$ cat src/rtl/half_adder_reg_if.sv
// Operand/result bundle for the registered lane-parallel half adder.
// The master drives operands and clear; the slave returns registered results.
interface half_adder_reg_if #(
    parameter int WIDTH = 1,
    parameter int CNT_W = 8
);
    logic [WIDTH-1:0] HA_in1;
    logic [WIDTH-1:0] HA_in2;
    logic             HA_valid_in;
    logic             HA_clear;
    logic [WIDTH-1:0] HA_sum;
    logic [WIDTH-1:0] HA_cout;
    logic             HA_valid_out;
    logic             HA_carry_seen;
    logic [CNT_W-1:0] HA_carry_cnt;

    modport master (
        output HA_in1,
        output HA_in2,
        output HA_valid_in,
        output HA_clear,
        input  HA_sum,
        input  HA_cout,
        input  HA_valid_out,
        input  HA_carry_seen,
        input  HA_carry_cnt
    );

    modport slave (
        input  HA_in1,
        input  HA_in2,
        input  HA_valid_in,
        input  HA_clear,
        output HA_sum,
        output HA_cout,
        output HA_valid_out,
        output HA_carry_seen,
        output HA_carry_cnt
    );
endinterface

$ cat src/rtl/half_adder_reg.sv
// Registered lane-parallel half adder with sticky carry flag
// and saturating carry-event counter.
module half_adder_reg #(
    parameter int WIDTH = 1,
    parameter int CNT_W = 8
) (
    input logic              clk,
    input logic              rst_n,
    half_adder_reg_if.slave  bus
);
    localparam logic [CNT_W-1:0] CNT_MAX = '1;

    logic [WIDTH-1:0] w_s;
    logic [WIDTH-1:0] w_c;
    logic             w_event;

    logic [WIDTH-1:0] r_sum;
    logic [WIDTH-1:0] r_cout;
    logic             r_valid;
    logic             r_seen;
    logic [CNT_W-1:0] r_cnt;

    // Lanes are independent: no carry ripples between bits.
    assign w_s     = bus.HA_in1 ^ bus.HA_in2;
    assign w_c     = bus.HA_in1 & bus.HA_in2;
    assign w_event = bus.HA_valid_in & (|w_c);

    always_ff @(posedge clk or negedge rst_n) begin
        if (!rst_n) begin
            r_sum   <= '0;
            r_cout  <= '0;
            r_valid <= 1'b0;
            r_seen  <= 1'b0;
            r_cnt   <= '0;
        end else begin
            r_valid <= bus.HA_valid_in;
            if (bus.HA_valid_in) begin
                r_sum  <= w_s;
                r_cout <= w_c;
            end
            // Clear wins over a coincident carry event.
            if (bus.HA_clear) begin
                r_seen <= 1'b0;
                r_cnt  <= '0;
            end else if (w_event) begin
                r_seen <= 1'b1;
                if (r_cnt != CNT_MAX)
                    r_cnt <= r_cnt + 1'b1;
            end
        end
    end

    assign bus.HA_sum        = r_sum;
    assign bus.HA_cout       = r_cout;
    assign bus.HA_valid_out  = r_valid;
    assign bus.HA_carry_seen = r_seen;
    assign bus.HA_carry_cnt  = r_cnt;
endmodule

$ cat src/flat_wrapper.sv
// flat-port wrapper written by rule: the top's interface ports become plain ports
module half_adder_reg_flat 
#(
    parameter int WIDTH = 1,
    parameter int CNT_W = 8
)
  (clk, rst_n, bus_HA_in1, bus_HA_in2, bus_HA_valid_in, bus_HA_clear, bus_HA_sum, bus_HA_cout, bus_HA_valid_out, bus_HA_carry_seen, bus_HA_carry_cnt);
  half_adder_reg_if #(.WIDTH(WIDTH), .CNT_W(CNT_W)) bus_i ();
  input logic clk;
  input logic rst_n;
  input wire logic [$bits(bus_i.HA_in1)-1:0] bus_HA_in1;
  input wire logic [$bits(bus_i.HA_in2)-1:0] bus_HA_in2;
  input wire logic [$bits(bus_i.HA_valid_in)-1:0] bus_HA_valid_in;
  input wire logic [$bits(bus_i.HA_clear)-1:0] bus_HA_clear;
  output wire logic [$bits(bus_i.HA_sum)-1:0] bus_HA_sum;
  output wire logic [$bits(bus_i.HA_cout)-1:0] bus_HA_cout;
  output wire logic [$bits(bus_i.HA_valid_out)-1:0] bus_HA_valid_out;
  output wire logic [$bits(bus_i.HA_carry_seen)-1:0] bus_HA_carry_seen;
  output wire logic [$bits(bus_i.HA_carry_cnt)-1:0] bus_HA_carry_cnt;
  assign bus_i.HA_in1 = bus_HA_in1;
  assign bus_i.HA_in2 = bus_HA_in2;
  assign bus_i.HA_valid_in = bus_HA_valid_in;
  assign bus_i.HA_clear = bus_HA_clear;
  assign bus_HA_sum = bus_i.HA_sum;
  assign bus_HA_cout = bus_i.HA_cout;
  assign bus_HA_valid_out = bus_i.HA_valid_out;
  assign bus_HA_carry_seen = bus_i.HA_carry_seen;
  assign bus_HA_carry_cnt = bus_i.HA_carry_cnt;
  half_adder_reg #(.WIDTH(WIDTH), .CNT_W(CNT_W)) u_core (.clk(clk), .rst_n(rst_n), .bus(bus_i));
endmodule
$ cat config.mk
export PLATFORM = ihp-sg13g2
export DESIGN_NAME = half_adder_reg_flat
export DESIGN_NICKNAME = d
export VERILOG_FILES = /design/src/rtl/half_adder_reg_if.sv /design/src/rtl/half_adder_reg.sv /design/src/flat_wrapper.sv
export SDC_FILE = /design/constraint.sdc
export NUM_CORES = 1
export LEC_CHECK = 0
export ABC_CLOCK_PERIOD_IN_PS = 1350
export BUFFER_PORTS_ARGS = -buffer_cell sg13g2_buf_2
export CAP_MARGIN = 0
export CELL_PAD_IN_SITES_DETAIL_PLACEMENT = 1
export CELL_PAD_IN_SITES_GLOBAL_PLACEMENT = 2
export CORE_AREA = 22 22 85 88
export DETAILED_ROUTE_END_ITERATION = 10
export DIE_AREA = 0 0 107 110
export PLACE_DENSITY = 0.63
export SLEW_MARGIN = 20
export SYNTH_ARGS = -nofsm -noshare
export SYNTH_HDL_FRONTEND = slang
export SYNTH_SLANG_ARGS = --single-unit
$ cat constraint.sdc
create_clock -name clk -period 1.35 [get_ports clk]
set_clock_uncertainty 0.05 [all_clocks]
set_input_delay 0.135 -clock clk [delete_from_list [all_inputs] [get_ports clk]]
set_output_delay 0.135 -clock clk [all_outputs]
set_load 0.02 [all_outputs]
**Yosys cells after proc, flatten, opt, wreduce, memory -nomap -nowiden**

Index checks and enable logic that the tools add are counted.

- Mux-type cells: 5
- Equality and inequality tests: 1
- Reductions and logical operators: 3
- Bitwise logic cells: 3
- Add/subtract/negate cells: 1

Operators by type and width:

| kind | number |
|---|---|
| $mux 8 | 3 |
| $add 8x1->8 const B | 1 |
| $ne 8x8->1 const B | 1 |
| $reduce_bool 2->1 | 2 |
| $and 1x1->1 | 2 |
| $mux 1 | 2 |
| $reduce_and 2->1 | 1 |
| $xor 1x1->1 | 1 |

- Logic and storage cells: 18
- Bits in registers: 12
- Bits of input ports: 6
- Output and inout port bits: 12

**Depth between registers and ports, before layout**

Gate-level depths: netlist of run 1.

- Depth after elaboration: 4
- Mapped depth: 4
- Mapped depth without buffers: 4

**Least setup slack after synthesis of run 1**

OpenSTA, ideal clock, no wires.

- Kind: register -> register
- Start: reg u_core.r_cnt[0] (netlist: u_core.bus.HA_carry_cnt[0])
- End: reg u_core.r_cnt[6] (netlist: u_core.bus.HA_carry_cnt[6])
- Arrival: 0.855 ns
- Stages on the path, launching flop included: 5
- Path buffers: 0
- Path slack: 0.324 ns
- Period minus slack after synthesis: 1.026 ns
- Data required time: 1.180 ns
- Setup time: 0.120 ns
- Path through: dfrbpq_1 -> nand4_1 -> nor3_2 -> and4_1 -> nor3_1

- Longest elaborated chain between the ends: 4
- Elaborated cells between the ends (all ways): 7
- Classes of those cells: 1 x add/sub; 1 x eq/ne; 3 x mux; 2 x reduce/logical

Ends and longest elaborated chain:

| element | line | source |
|---|---|---|
| start, declared | half_adder_reg.sv:21 | `logic [CNT_W-1:0] r_cnt;` |
| start signal, assigned | half_adder_reg.sv:48 | `r_cnt <= r_cnt + 1'b1;` |
| $add 8x1->8 | half_adder_reg.sv:48 |  |
| $mux 8 | half_adder_reg.sv:47 | `if (r_cnt != CNT_MAX)` |
| $mux 8 | half_adder_reg.sv:45 | `end else if (w_event) begin` |
| $mux 8 | half_adder_reg.sv:42 | `if (bus.HA_clear) begin` |

Several ways; a longest one is shown, not always the timed one. The select of a mux whose other input is x is not followed.
A chain may end at the register's enable or synchronous reset.

**Worst setup path in the final report of run 1**

Ends and elaborated chain as after synthesis.

==> impl_metrics.json, run 1 <==
{
  "cp_cell_sequence": "nand4_1, nor3_2, and4_1, nor3_1",
  "nWellTaps": 0,
  "dp.cells": 74,
  "avgSynthCellArea_um2": 17.8,
  "cts_tree": "done",
  "synth_fp_nets": 62,
  "post-route-util": 0.294,
  "final_common_cell": "buf_2",
  "h-tree-depth": 1,
  "postCtsSetupBuffers": 0,
  "postSynthCellCount": 56,
  "power.total_uw": 640,
  "cpMaxStageDelayCell": "dfrbpq_1",
  "arrival_ns": 1.09,
  "critPathMaxStageDelay_ns": 0.26,
  "rows": 17,
  "slew_headroom": 0.907,
  "clkLatencyLatePin_ns": 0.16,
  "critPathBufInv": 0,
  "yosys_register_bits": 12,
  "die-height_um": 110,
  "drtIter0Drc": 26,
  "grt_max_degree": 9,
  "wl_mm": 2.06,
  "worstPathMaxFanout": 7,
  "holdWs_ns": 0.0372,
  "critPathTopFamily": "simple AND/OR/NAND/NOR gates",
  "endpoint_kind": "flip-flop",
  "cts_made_buffers": 3,
  "core-area_mm2": 0.00404,
  "cts_resized": 0,
  "die_w_um": 107,
  "gp_congestion": 0.464,
  "synth_seq_area_share": 0.589,
  "slew_violations": 0,
  "period_minus_slack_ns": 1.09,
  "cts-root-buf": "buf_2",
  "clock.fmax_mhz": 920,
  "leakagePower_nw": 175,
  "path_clk_slew_ns": 0.07,
  "place_area_mm2": 0.00116,
  "finalInstanceArea_mm2": 0.00119,
  "critPathLaunchType": "flip-flop",
  "cts.sinks": 12,
  "start_util": 0.247,
  "cap_violations": 0,
  "final_nets": 85,
  "setup_slack_ns": 0.263,
  "drc_errors": 0,
  "cts_buffer_depth": 2,
  "antenna_found_initial": 0,
  "critPathKind": "reg2reg",
  "hold_path_class": "in2reg",
  "drv_fanout": 0,
  "fin_tns_setup_ns": 0,
  "drive_gt1_frac": 0.273,
  "syn2layout_area_growth_pct": 18.9,
  "drtPass1Iterations": 2,
  "post-dp-hpwl_mm": 1.64,
  "stdcell_count": 77,
  "pin_count": 18,
  "cp.required_ns": 1.35,
  "synth_area_um2": 998,
  "antenna_cells": 0,
  "dieArea_mm2": 0.0118,
  "setup_violations": 0,
  "holdBufCountCts": 0,
  "fin_crit_sh": 0.805,
  "grt.total_usage": 0.0263,
  "yosysWarnings": 1,
  "portBuffers": 17,
  "ir_drop_uv": 1890,
  "rsz0062_at_grt": "false",
  "grt_pass1_wl_mm": 3.25,
  "grt_overflow": 0,
  "mostFrequentLayoutCells": "20 x buf_2, 12 x dfrbpq_1, 7 x nor2_1, 7 x a21oi_1, 6 x inv_1",
  "pre_cts_slack_ns": 0.279,
  "grt_pass1_vias": 485,
  "status": "finished, final reports clean",
  "ant_nets": 0,
  "routedWlPerCell_um": 26.8,
  "hold_violations": 0,
  "via_count": 444,
  "powerDensity_mw_per_mm2": 540,
  "tightest_slew_ns": 0.234,
  "yosysUniqueCellTypes": 16,
  "viasPerCell": 5.77
}
-- final timing paths --
| kind | start | end | slack [ns] | depth (start not counted) |
|---|---|---|---|---|
| worst max register to register | u_core.bus.HA_carry_cnt[0]$_DFFE_PN0P_ | u_core.bus.HA_carry_cnt[6]$_DFFE_PN0P_ | 0.26 | 4 |
| min in group asynchronous | rst_n | u_core.bus.HA_cout$_DFFE_PN0P_ | 0.16 | 1 |
| max in group asynchronous | rst_n | u_core.bus.HA_carry_cnt[0]$_DFFE_PN0P_ | 0.85 | 2 |
| worst min register to register | u_core.bus.HA_carry_seen$_DFFE_PN0P_ | u_core.bus.HA_carry_seen$_DFFE_PN0P_ | 0.25 | 2 |
| worst max-delay path | u_core.bus.HA_carry_cnt[0]$_DFFE_PN0P_ | u_core.bus.HA_carry_cnt[6]$_DFFE_PN0P_ | 0.26 | 4 |
| worst min-delay path | bus_HA_valid_in | u_core.bus.HA_valid_out$_DFF_PN0_ | 0.04 | 1 |
-- cell usage after synthesis --
cell type / n / area [um^2]
mux2_1: 1 / 18.1
xnor2_1: 1 / 14.5
inv_1: 6 / 32.7
nand2_1: 1 / 7.26
nor2_1: 7 / 50.8
nor2b_1: 1 / 9.07
and4_1: 1 / 14.5
o21ai_1: 3 / 27.2
nand4_1: 3 / 32.7
nor3_1: 4 / 36.3
dfrbpq_1: 12 / 588
and3_1: 4 / 50.8
nand3_1: 3 / 27.2
and2_1: 1 / 9.07
nor3_2: 1 / 16.3
a21oi_1: 7 / 63.5
-- cell families after synthesis --
family                 Yosys count  synth area share
flip-flops                      12             0.589
multiplexers                     1            0.0182
AO/OA/AOI/OAI                   10            0.0909
AND/OR/NAND/NOR                 26             0.255
XOR/XNOR                         1            0.0145
buffers and inverters            6            0.0327
-- sequential cells by signal, summed over array words and instances (netlist names) --
signal / flops
u_core.bus.HA_carry_cnt: 8
u_core.bus.HA_carry_seen: 1
u_core.bus.HA_cout: 1
u_core.bus.HA_sum: 1
u_core.bus.HA_valid_out: 1
-- worst reg2reg max path, delay by kind of cell (launching register included) --
family        cells  stage delay, ns
simple gates      4            0.66
flops             1            0.26
-- final cells by class --
cell class / instances / area [um^2]
Fill cell: 302 / 2850
Inverter: 6 / 32.7
Multi-Input combinational cell: 38 / 377
Timing Repair Buffer: 18 / 161
Clock buffer: 3 / 27.2
Sequential cell: 12 / 588
-- per-layer routing --
metal	routed length (um)	GRT usage	up-vias
Metal4	15	0	0
Metal1	-	-	249
Metal2	1220	0.0731	193
Metal3	826	0.0363	2
Metal5	0	0	-
-- report_power, final --
group / switching (mW) / internal [mW]
combinational: 0.0234 / 0.0135
clock: 0.0682 / 0.0445
sequential: 0.00397 / 0.486
total: 0.0956 / 0.544
No activity file was read; power rests on OpenSTA's default activity.
==> inputs of run 2 (changes only) <==
Settings changed: ABC_CLOCK_PERIOD_IN_PS 1350 to 900, PLACE_DENSITY 0.63 to 0.65.
Clock period 1.35 ns to 0.9 ns, I/O delays scaled along.
==> run 2 against run 1 <==
  * The run now ends with negative setup slack unresolved
  * Combinational power grew 67%
  * Flip-flop and latch count unchanged
  * Global-route usage increased by 0.22 points
  * Die area is the same
==> impl_metrics.json, run 2 (synthesized netlist as in run 1, its figures left out) <==
{
  "critPathBufInv": 1,
  "r2r_slack_ns": -0.08,
  "cp_cell_sequence": "nand4_1, nor3_2, buf_2, nand3_1, a21oi_1",
  "wl_mm": 2.23,
  "worstPathMaxFanout": 3,
  "grt_pass1_vias": 561,
  "routedWlPerCell_um": 24.2,
  "tightest_slew_ns": 0.182,
  "arrival_ns": 0.98,
  "slew_headroom": 0.927,
  "viasPerCell": 5.40,
  "rr_startpoint": "u_core.bus.HA_carry_cnt[1]$_DFFE_PN0P_",
  "core-area_mm2": 0.00404,
  "rows": 17,
  "drtPass1Iterations": 4,
  "mostFrequentLayoutCells": "24 x buf_2, 12 x buf_1, 8 x dfrbpq_1",
  "cap_violations": 0,
  "grt_max_degree": 8,
  "path_clk_slew_ns": 0.07,
  "hold_path_class": "in2reg",
  "cpMaxStageDelayCell": "dfrbpq_2",
  "violations": "negative setup slack",
  "post-dp-hpwl_mm": 1.82,
  "final_nets": 100,
  "holdWs_ns": 0.0552,
  "finalInstanceArea_mm2": 0.00133,
  "slew_violations": 0,
  "fin_crit_sh": 1.09,
  "final_common_cell": "buf_2",
  "grt_overflow": 0,
  "hold_path_depth": 2,
  "grt_pass1_wl_mm": 3.54,
  "syn2layout_area_growth_pct": 33.6,
  "cts_buffer_depth": 2,
  "hold_violations": 0,
  "period_minus_slack_ns": 0.985,
  "drc_errors": 0,
  "die-height_um": 110,
  "antenna_cells": 0,
  "status": "complete, but fails checks",
  "cp.required_ns": 0.90,
  "hp-start": "bus_HA_clear",
  "setup_violations": 4,
  "ant_nets": 0,
  "place_area_mm2": 0.00126,
  "via_count": 497,
  "critPathKind": "reg2reg",
  "rsz0062_at_grt": "true",
  "grt.total_usage": 0.0286,
  "ir_drop_uv": 2930,
  "cts_made_buffers": 3,
  "worstRegToRegCells": 5,
  "cts.sinks": 12,
  "clock.fmax_mhz": 1020,
  "cts_tree": "done",
  "portBuffers": 17,
  "cts-root-buf": "buf_2",
  "endpoint_kind": "flip-flop",
  "start_util": 0.247,
  "die_w_um": 107,
  "antenna_found_initial": 0,
  "powerDensity_mw_per_mm2": 727,
  "clkLatencyLatePin_ns": 0.17,
  "holdBufCountCts": 0,
  "dieArea_mm2": 0.0118,
  "h-tree-depth": 1,
  "hold_end": "u_core.bus.HA_carry_cnt[7]$_DFFE_PN0P_",
  "drive_gt1_frac": 0.359,
  "largest_register_ffs": 8,
  "leakagePower_nw": 165,
  "setup_slack_ns": -0.0847,
  "critPathTopFamily": "simple AND/OR/NAND/NOR gates",
  "critPathLaunchType": "flip-flop",
  "r2r-end": "u_core.bus.HA_carry_cnt[7]$_DFFE_PN0P_",
  "nWellTaps": 0,
  "critPathMaxStageDelay_ns": 0.20,
  "drtIter0Drc": 20,
  "gp_congestion": 0.490,
  "drv_fanout": 0,
  "pin_count": 18
}
-- run 2: changes by cell type in the layout (fill, tap and decap cells not counted), sizes merged --
cell,delta
buf,+15
-- run 2: cell type report --
cell class                 instances  area [um^2]
fill                             303         2710
sequential                        12          595
multi-input combinational         38          401
timing repair buffer              33          278
inverter                           6         32.7
clock buffer                       3         27.2
-- run 2: layer usage --
layer,global-route usage,vias up,wire length (um)
Metal1,-,279,-
Metal2,0.0723,216,1220
Metal3,0.0449,2,990
Metal4,0,0,16
Metal5,0,-,0
-- run 2: where the power goes --
part	switching [mW]	internal, mW
Sequential	0.00407	0.731
Combinational	0.0381	0.0237
Clock	0.105	0.0668
-- run 2: repair_timing --
action / in CTS / in global routing
setup buffers: 2 / 0
endpoints found under the setup margin: 6 / 8
pin swaps: 4 / 4
gates resized for setup: 1 / 4
gates cloned: 0 / 0
-- run 2: worst max path at each step --
| stage | startpoint | end | slack [ns] | cells past startpoint |
|---|---|---|---|---|
| after floorplan | u_core.bus.HA_carry_cnt[1]$_DFFE_PN0P_ | u_core.bus.HA_carry_cnt[6]$_DFFE_PN0P_ | -0.05 | 4 |
| after global placement | u_core.bus.HA_carry_cnt[2]$_DFFE_PN0P_ | u_core.bus.HA_carry_cnt[6]$_DFFE_PN0P_ | -0.07 | 4 |
| after detailed placement | u_core.bus.HA_carry_cnt[1]$_DFFE_PN0P_ | u_core.bus.HA_carry_cnt[6]$_DFFE_PN0P_ | -0.08 | 4 |
| after CTS | u_core.bus.HA_carry_cnt[2]$_DFFE_PN0P_ | u_core.bus.HA_carry_cnt[7]$_DFFE_PN0P_ | -0.08 | 5 |
| after global routing | u_core.bus.HA_carry_cnt[1]$_DFFE_PN0P_ | u_core.bus.HA_carry_cnt[6]$_DFFE_PN0P_ | -0.17 | 5 |
| final | u_core.bus.HA_carry_cnt[1]$_DFFE_PN0P_ | u_core.bus.HA_carry_cnt[7]$_DFFE_PN0P_ | -0.08 | 5 |
-- run 2: stage by stage --
stage                     total power, mW  setup slack [ns]  cells   util  setup TNS [ns]
after floorplan                     0.771           -0.0498     56      -         -0.0629
after global placement              0.812           -0.0666     87  0.313          -0.153
after detailed placement            0.813           -0.0822     87  0.313          -0.221
after CTS                           0.980           -0.0807     92  0.325          -0.309
after global routing                 1.00            -0.169     92  0.330          -0.843
final                               0.969           -0.0847     92  0.330          -0.269
==> inputs of run 3 (changes only) <==
Settings changed: ABC_AREA set to 1, CORE_AREA 22 22 85 88 to 22 22 86 89, DIE_AREA 0 0 107 110 to 0 0 108 111, PLACE_DENSITY 0.65 to 0.7.
==> run 3 against run 2 <==
  * The run still ends with negative setup slack unresolved
  * Routed wire length up 8.3%
  * Sequential share of layout area down 3.3 points
  * Die area up 1.9%
  * Hold slack worse by 0.015 ns
  * Non-clock buffer count up 3
  * Highest routed layer unchanged
  * Synthesized area up 8.0%
==> impl_metrics.json, run 3 <==
{
  "yosysWarnings": 1,
  "endpoint_kind": "flip-flop",
  "cts_tree": "done",
  "stdcell_count": 113,
  "place_area_mm2": 0.00134,
  "h-tree-depth": 1,
  "powerDensity_mw_per_mm2": 706,
  "clkLatencyLatePin_ns": 0.17,
  "rows": 17,
  "avgSynthCellArea_um2": 14.8,
  "hold_violations": 0,
  "routedWlPerCell_um": 21.3,
  "postSynthCellCount": 73,
  "clock.fmax_mhz": 1010,
  "hold_end": "u_core.bus.HA_sum$_DFFE_PN0P_",
  "portBuffers": 17,
  "yosysUniqueCellTypes": 13,
  "cts-root-buf": "buf_2",
  "synth_top_cells_by_count": "15 x nand2_1, 12 x dfrbpq_1, 11 x inv_1, 10 x nand3_1, 8 x nor2_1",
  "grt_overflow": 0,
  "mostFrequentLayoutCells": "24 x buf_2, 15 x buf_1, 13 x nand2_1",
  "setup_slack_ns": -0.0911,
  "nWellTaps": 0,
  "synth_area_mm2": 0.00108,
  "ant_nets": 0,
  "drc_errors": 0,
  "antenna_cells": 0,
  "antenna_found_initial": 0,
  "yosys_register_bits": 12,
  "dieArea_mm2": 0.0120,
  "leakagePower_nw": 159,
  "fin_crit_sh": 1.10,
  "slew_headroom": 0.944,
  "pre_cts_slack_ns": -0.155,
  "via_count": 560,
  "final_nets": 120,
  "cp.required_ns": 0.90,
  "worstRegToRegCells": 7,
  "final_common_cell": "buf_2",
  "syn2layout_area_growth_pct": 33.3,
  "die_w_um": 108,
  "dp.cells": 104,
  "drive_gt1_frac": 0.301,
  "drv_fanout": 0,
  "grt_pass1_wl_mm": 3.97,
  "status": "complete, but fails checks",
  "arrival_ns": 0.99,
  "holdWs_ns": 0.0399,
  "pin_count": 18,
  "slew_violations": 0,
  "cts_buffer_depth": 2,
  "cap_violations": 0,
  "power.total_mw": 1.01,
  "grt.total_usage": 0.0307,
  "r2r_slack_ns": -0.09,
  "grt_pass1_vias": 634,
  "finalInstanceArea_mm2": 0.00144,
  "hold_path_class": "in2reg",
  "post-dp-hpwl_mm": 2.04,
  "hp-start": "bus_HA_valid_in",
  "tightest_slew_ns": 0.141,
  "die-height_um": 111,
  "critPathLaunchType": "flip-flop",
  "violations": "negative setup slack",
  "gp_congestion": 0.505,
  "rr_startpoint": "u_core.bus.HA_carry_cnt[0]$_DFFE_PN0P_",
  "synth_fp_nets": 79,
  "worstPathMaxFanout": 3,
  "drtPass1Iterations": 4,
  "largest_register_ffs": 8,
  "drtIter0Drc": 34,
  "yosys-top-cells-area": "dfrbpq_1 55%, nand2_1 10%, nand3_1 8.4%",
  "synth.most_common_cell": "nand2_1",
  "synth_seq_area_share": 0.545,
  "grt_max_degree": 9,
  "yosysTopAreaCell": "dfrbpq_1",
  "period_minus_slack_ns": 0.991,
  "hold_path_depth": 2,
  "yosys.area.top_type_share": 0.545,
  "path_clk_slew_ns": 0.06,
  "rsz0062_at_grt": "true",
  "wl_mm": 2.41,
  "start_util": 0.263,
  "viasPerCell": 4.96,
  "r2r-end": "u_core.bus.HA_carry_cnt[0]$_DFFE_PN0P_",
  "core-area_mm2": 0.00410,
  "ir_drop_uv": 3510,
  "critPathKind": "reg2reg",
  "setup_violations": 8,
  "cts.sinks": 12,
  "cts_made_buffers": 3,
  "ys.flop_type": "dfrbpq_1"
}
==> run 3: cell types whose count changed after synthesis, sizes merged, moves of 2 or more <==
cell | before | now
a21oi | 7 | 4
and3 | 4 | 0
inv | 6 | 12
nand2 | 1 | 17
nand3 | 3 | 10
o21ai | 3 | 1
==> run 3: power by group <==
part	internal, mW	switching, mW
combinational	0.0343	0.0526
sequential	0.737	0.00517
clock	0.0790	0.106
==> run 3: layer usage <==
layer | wire [um] | up-vias | GRT usage
Metal1 | - | 326 | -
Metal2 | 1300 | 230 | 0.0800
Metal3 | 1100 | 4 | 0.0474
Metal4 | 9 | 0 | 0
Metal5 | 0 | - | 0
==> run 3: area by class of cell <==
cell class                 instances  area [um^2]
fill                             324         2670
timing repair buffer              36          308
clock buffer                       4         34.5
sequential                        12          593
inverter                          12         67.1
multi-input combinational         49          434
==> run 3: worst max path at each step <==
stage	depth (start not counted)	startpoint	slack, ns	end
3_5_place_dp	7	u_core.bus.HA_carry_cnt[2]$_DFFE_PN0P_	-0.15	u_core.bus.HA_carry_cnt[5]$_DFFE_PN0P_
3_3_place_gp	7	u_core.bus.HA_carry_cnt[2]$_DFFE_PN0P_	-0.10	u_core.bus.HA_carry_cnt[5]$_DFFE_PN0P_
2_1_floorplan	7	u_core.bus.HA_carry_cnt[1]$_DFFE_PN0P_	-0.19	u_core.bus.HA_carry_cnt[5]$_DFFE_PN0P_
4_1_cts	7	u_core.bus.HA_carry_cnt[0]$_DFFE_PN0P_	-0.11	u_core.bus.HA_carry_cnt[0]$_DFFE_PN0P_
6_report	7	u_core.bus.HA_carry_cnt[0]$_DFFE_PN0P_	-0.09	u_core.bus.HA_carry_cnt[0]$_DFFE_PN0P_
5_1_grt	7	u_core.bus.HA_carry_cnt[0]$_DFFE_PN0P_	-0.19	u_core.bus.HA_carry_cnt[1]$_DFFE_PN0P_
==> run 3: logic make-up after synthesis <==
group | synth area share
buf+inv | 0.0623
flops | 0.545
xor+xnor | 0.0135
compound gates | 0.0421
simple gates | 0.337
==> run 3: timing repair <==
item	in CTS	in global routing
hold endpoints to repair	1	0
pin swaps	7	0
endpoints found under the setup margin	8	8
setup buffers	5	0
resized for setup	2	1
hold buffers	1	0
==> run 3: critical path, stage by stage (launching register included) <==
cell	delay [ns]
dfrbpq_2	0.20
nand3_1	0.11
nor3_2	0.11
nand4_1	0.15
nand2_2	0.07
buf_2	0.09
nand3_1	0.06
nand2_1	0.04
==> run 3: per-stage QoR <==
| step | utilization | TNS [ns] |
|---|---|---|
| 6_report | 0.350 | -0.591 |
| 3_5_place_dp | 0.328 | -1.09 |
| 4_1_cts | 0.349 | -0.709 |
| 2_1_floorplan | - | -1.20 |
| 5_1_grt | 0.350 | -1.33 |
| 3_3_place_gp | 0.328 | -0.712 |
